File: src/rtl/wave_sweep_ctrl.sv
// Frequency sweep sequencer: steps a LUT multiplier word from f_start toward f_stop,
// holding each value for a programmable dwell, in single, sawtooth or triangle mode.
module wave_sweep_ctrl #(
    parameter int FREQ_W  = 4,
    parameter int DWELL_W = 16
) (
    input  logic               clk,
    input  logic               rst_n,
    input  logic               start,
    input  logic               abort,
    input  logic [FREQ_W-1:0]  f_start,
    input  logic [FREQ_W-1:0]  f_stop,
    input  logic [DWELL_W-1:0] dwell,
    input  logic [1:0]         mode,
    output logic [FREQ_W-1:0]  freq_mul,
    output logic               step_stb,
    output logic               busy,
    output logic               done
);

    typedef enum logic [1:0] {IDLE, RUN, DONE} state_t;

    state_t             state_q;
    logic [FREQ_W-1:0]  fs_q, fe_q, freq_q;
    logic [DWELL_W-1:0] dw_q, cnt_q;
    logic [1:0]         mode_q;
    logic               up_q, stb_q, busy_q, done_q;

    logic [DWELL_W-1:0] dwell_eff;
    logic [FREQ_W-1:0]  hi, lo, step_d, back_d;
    logic               single, tri_mode, turn_d;

    assign dwell_eff = (dwell == '0) ? DWELL_W'(1) : dwell;
    assign single    = (mode_q == 2'd0) || (mode_q == 2'd3);
    assign tri_mode  = (mode_q == 2'd2);
    assign hi        = (fe_q >= fs_q) ? fe_q : fs_q;
    assign lo        = (fe_q >= fs_q) ? fs_q : fe_q;
    assign step_d    = up_q ? freq_q + 1'b1 : freq_q - 1'b1;
    assign back_d    = up_q ? freq_q - 1'b1 : freq_q + 1'b1;
    // Triangle turns around on the endpoint lying in the current direction of travel.
    assign turn_d    = up_q ? (freq_q == hi) : (freq_q == lo);

    always_ff @(posedge clk or negedge rst_n) begin
        if (!rst_n) begin
            state_q <= IDLE;
            freq_q  <= '0;
            stb_q   <= 1'b0;
            busy_q  <= 1'b0;
            done_q  <= 1'b0;
            cnt_q   <= '0;
            up_q    <= 1'b1;
            fs_q    <= '0;
            fe_q    <= '0;
            dw_q    <= '0;
            mode_q  <= '0;
        end else if (abort) begin
            state_q <= IDLE;
            freq_q  <= '0;
            stb_q   <= 1'b0;
            busy_q  <= 1'b0;
            done_q  <= 1'b0;
            cnt_q   <= '0;
        end else begin
            stb_q  <= 1'b0;
            done_q <= 1'b0;
            case (state_q)
                IDLE: begin
                    if (start) begin
                        fs_q    <= f_start;
                        fe_q    <= f_stop;
                        dw_q    <= dwell_eff;
                        mode_q  <= mode;
                        up_q    <= (f_stop >= f_start);
                        freq_q  <= f_start;
                        cnt_q   <= dwell_eff - 1'b1;
                        stb_q   <= 1'b1;
                        busy_q  <= 1'b1;
                        state_q <= RUN;
                    end
                end
                RUN: begin
                    if (cnt_q != '0) begin
                        cnt_q <= cnt_q - 1'b1;
                    end else begin
                        cnt_q <= dw_q - 1'b1;
                        stb_q <= 1'b1;
                        if (tri_mode) begin
                            // A zero-span triangle just re-schedules the same value.
                            if (fs_q == fe_q) begin
                                freq_q <= fs_q;
                            end else if (turn_d) begin
                                freq_q <= back_d;
                                up_q   <= ~up_q;
                            end else begin
                                freq_q <= step_d;
                            end
                        end else if (freq_q == fe_q) begin
                            if (single) begin
                                stb_q   <= 1'b0;
                                busy_q  <= 1'b0;
                                done_q  <= 1'b1;
                                state_q <= DONE;
                            end else begin
                                freq_q <= fs_q;
                            end
                        end else begin
                            freq_q <= step_d;
                        end
                    end
                end
                DONE:    state_q <= IDLE;
                default: state_q <= IDLE;
            endcase
        end
    end

    assign freq_mul = freq_q;
    assign step_stb = stb_q;
    assign busy     = busy_q;
    assign done     = done_q;

endmodule

File: config.mk
export PLATFORM = ihp-sg13g2
export DESIGN_NAME = wave_sweep_ctrl
export DESIGN_NICKNAME = d
export VERILOG_FILES = /design/src/rtl/wave_sweep_ctrl.sv
export SDC_FILE = /design/constraint.sdc
export NUM_CORES = 1
export LEC_CHECK = 0
export BUFFER_PORTS_ARGS = -buffer_cell sg13g2_buf_2
export CORE_MARGIN = 20
export CORE_UTILIZATION = 59
export CTS_CLUSTER_SIZE = 7
export DETAILED_ROUTE_END_ITERATION = 10
export PLACE_DENSITY = 0.78
export SLEW_MARGIN = 20
export SYNTH_ARGS = -nofsm -noshare
export SYNTH_HDL_FRONTEND = slang
export SYNTH_SLANG_ARGS = --single-unit
File: constraint.sdc
create_clock -name clk -period 2.6 [get_ports clk]
set_clock_uncertainty 0.1 [all_clocks]
set_input_delay 0.13 -clock clk [delete_from_list [all_inputs] [get_ports clk]]
set_output_delay 0.13 -clock clk [all_outputs]
set_load 0.005 [all_outputs]
==> metrics.txt <==
status=finished clean; DR vias=3306; Initial Util=62.7%; setup TNS=0 ns; top cell type's share of synthesized area=39.8%; first-pass iteration count of the detailed router=4; top-count cell post-synth=dfrbpq_1; Pleak=235 nW; top post-synthesis cells by count=dfrbpq_1 (52), nor2_1 (44), nand2_1 (41), o21ai_1 (41), a21oi_1 (40); share of layout cells above drive strength 1=10.4%; Nets=528; vias per cell=6.61; final setup fails=0; Worst VDD drop=3.14 mV; most frequently used flop master after synthesis=dfrbpq_1; first-pass GRT wire length=20000 microns; Avg Cell Area, Syn=14.8 sq um; Worst Hold End=dw_q[4]$_DFFE_PN0P_; worst hold path startpoint=dwell[4]; clk root buf=buf_4; max-fanout violation count=0; total CTS buffers=9; Inserted Diodes=0; Max Cap Viol=0; IO Pins=37; GP Congestion=0.493; Crit Path Max Fanout=8; maximum number of pins on one net before global-route repair=9; CTS Hold Bufs=14; YS warnings=1; RSZ-0062 raised after global routing=false; FF-to-FF setup slack=0.50 ns; ANT nets after route=0; Synth Instances=431; synthesis-stage register bit count=52; ranking of synthesized cells by area=dfrbpq_1 (40%), mux2_1 (9.4%), o21ai_1 (5.8%), a21oi_1 (5.7%), nor2_1 (5.0%); clk sinks=52; PD cells=317 nW/um^2; post-layout min period=2.10 ns; most area-hungry cell type in the Yosys netlist=dfrbpq_1; hold depth=2; Clk pin slew, worst setup/hold paths=0.05 ns; final instance area=7080 sq um; FF-to-FF Start=state_q[1]$_DFFE_PN0P_; H-tree levels=3; Port-buffer cells=36; final hold vios=0; max-slew violations=0; post-CTS setup buffer count=0; final worst path period share=80.9%; RR Endpoint=cnt_q[14]$_DFFE_PN0P_; FF-to-FF path depth=9; Crit path required time=2.61 ns; synthesized cell area=6390 sq um; post-DR wirelength/cell=25.3 microns; Area growth syn-to-layout=10.8%; # rows=26; Hold WC Path Type=in2reg; die span in x=144 microns; Startpoint Class=flop; number of remaining DRC errors=0; final WL=12700 microns; DR iter-0 viols=271; Die H=144 microns; Area after DPL=6620 sq um; Taps Inserted=0; kind of critical path=reg2reg; DP HPWL=9710 microns; sequential fraction of the synthesis area=39.8%; vias in the first global route=3235; die area=20800 sq um; Distinct cells, synth=31; post-CTS resize count=0; final core utilization=69.5%; Slew HR=84.9%; Bufs on Longest Clock Path=2; initial antenna violation count=0; Slew @ Worst Pin=0.380 ns; TritonCTS clock tree=built; GRT overflow=0; crit end category=flop; all-layer global routing usage=8.22%; Synthesized Nets=461; worst skew pair latency=0.23 ns; worst path arrival time=2.11 ns; core box area=10200 sq um; Max Clk Rate=476 MHz
-- power breakdown --
group	internal (mW)	switching [mW]
Combinational	0.293	0.307
Clock	0.133	0.180
Sequential	1.25	0.0860
Total	1.67	0.573
-- cell type report --
type | count | area, sq um
clock buffers | 9 | 131
multi-input cells | 325 | 3380
flip-flops and latches | 52 | 2550
repair buffers | 89 | 887
fillers | 485 | 3110
clock inverters | 4 | 21.8
inverters | 21 | 114
-- metrics by stage --
step	hold slack [ns]	total power [mW]	instances	setup WS (ns)
after floorplan	0.127	1.79	431	0.911
after global placement	0.176	1.90	468	0.582
after detailed placement	0.190	1.92	468	0.551
after CTS	0.000974	2.24	495	0.530
after global routing	0.00520	2.35	500	0.387
final	0.0234	2.25	500	0.498
-- sequential cells by signal, indices dropped and copies added, names as in the netlist --
name / count
cnt_q: 16
mode_q: 2
dw_q: 16
done: 1
step_stb: 1
freq_mul: 4
busy: 1
up_q: 1
fe_q: 4
state_q: 2
fs_q: 4
-- worst max-delay path by stage --
stage	startpoint	end	slack, ns	depth (start not counted)
6_report	state_q[1]$_DFFE_PN0P_	cnt_q[14]$_DFFE_PN0P_	0.50	9
5_1_grt	state_q[1]$_DFFE_PN0P_	cnt_q[15]$_DFFE_PN0P_	0.39	9
4_1_cts	state_q[1]$_DFFE_PN0P_	cnt_q[14]$_DFFE_PN0P_	0.53	9
3_5_place_dp	state_q[1]$_DFFE_PN0P_	cnt_q[14]$_DFFE_PN0P_	0.55	9
3_3_place_gp	state_q[1]$_DFFE_PN0P_	cnt_q[14]$_DFFE_PN0P_	0.58	9
2_1_floorplan	state_q[1]$_DFFE_PN0P_	cnt_q[14]$_DFFE_PN0P_	0.91	14
-- cell usage in the layout, fill, tap and decap left out, drive strengths merged --
cell | synthesis | final
nand2 | 41 | 41
buf | 33 | 79
nor2b | 6 | 6
and3 | 2 | 2
and2 | 13 | 13
nand2b | 11 | 11
o21ai | 41 | 41
nand3b | 1 | 1
xnor2 | 16 | 16
a21o | 5 | 5
dlygate4sd3 | 0 | 19
xor2 | 7 | 7
nand3 | 5 | 5
nor4 | 9 | 9
dfrbpq | 52 | 52
nor3 | 19 | 19
or2 | 8 | 8
nor2 | 45 | 45
a21oi | 41 | 41
mux2 | 33 | 33
nand4 | 7 | 7
a22oi | 2 | 2
inv | 21 | 25
a221oi | 13 | 13
-- cell families (layout without fill, tap and decap cells) --
| group | count (synthesis) | in the layout | synth area share [%] |
|---|---|---|---|
| simple gates | 167 | 167 | 22.3 |
| compound gates | 102 | 102 | 16.0 |
| buf+inv | 54 | 123 | 7.26 |
| flops | 52 | 52 | 39.8 |
| mux | 33 | 33 | 9.36 |
| xor+xnor | 23 | 23 | 5.22 |
-- per-layer routing --
layer | part of all wire (%) | vias to the layer above | GRT usage [%] | routed length, microns
Metal2 | 51 | 1537 | 21.9 | 6520
Metal3 | 42 | 111 | 12.2 | 5290
Metal4 | 6.8 | 0 | 0 | 862
Metal5 | 0 | - | 0 | 0
Metal1 | - | 1658 | - | -
-- worst max-delay path, stage by stage, from the launching register on --
cell and delay (ns):
dfrbpq_1 0.25, nand2b_2 0.18, buf_1 0.19, mux2_1 0.22, nor4_2 0.19, nand4_1 0.38, nor3_2 0.20, xnor2_1 0.13
nand2_1 0.08, a21oi_2 0.07
No activity file was read; power rests on OpenSTA's default activity.
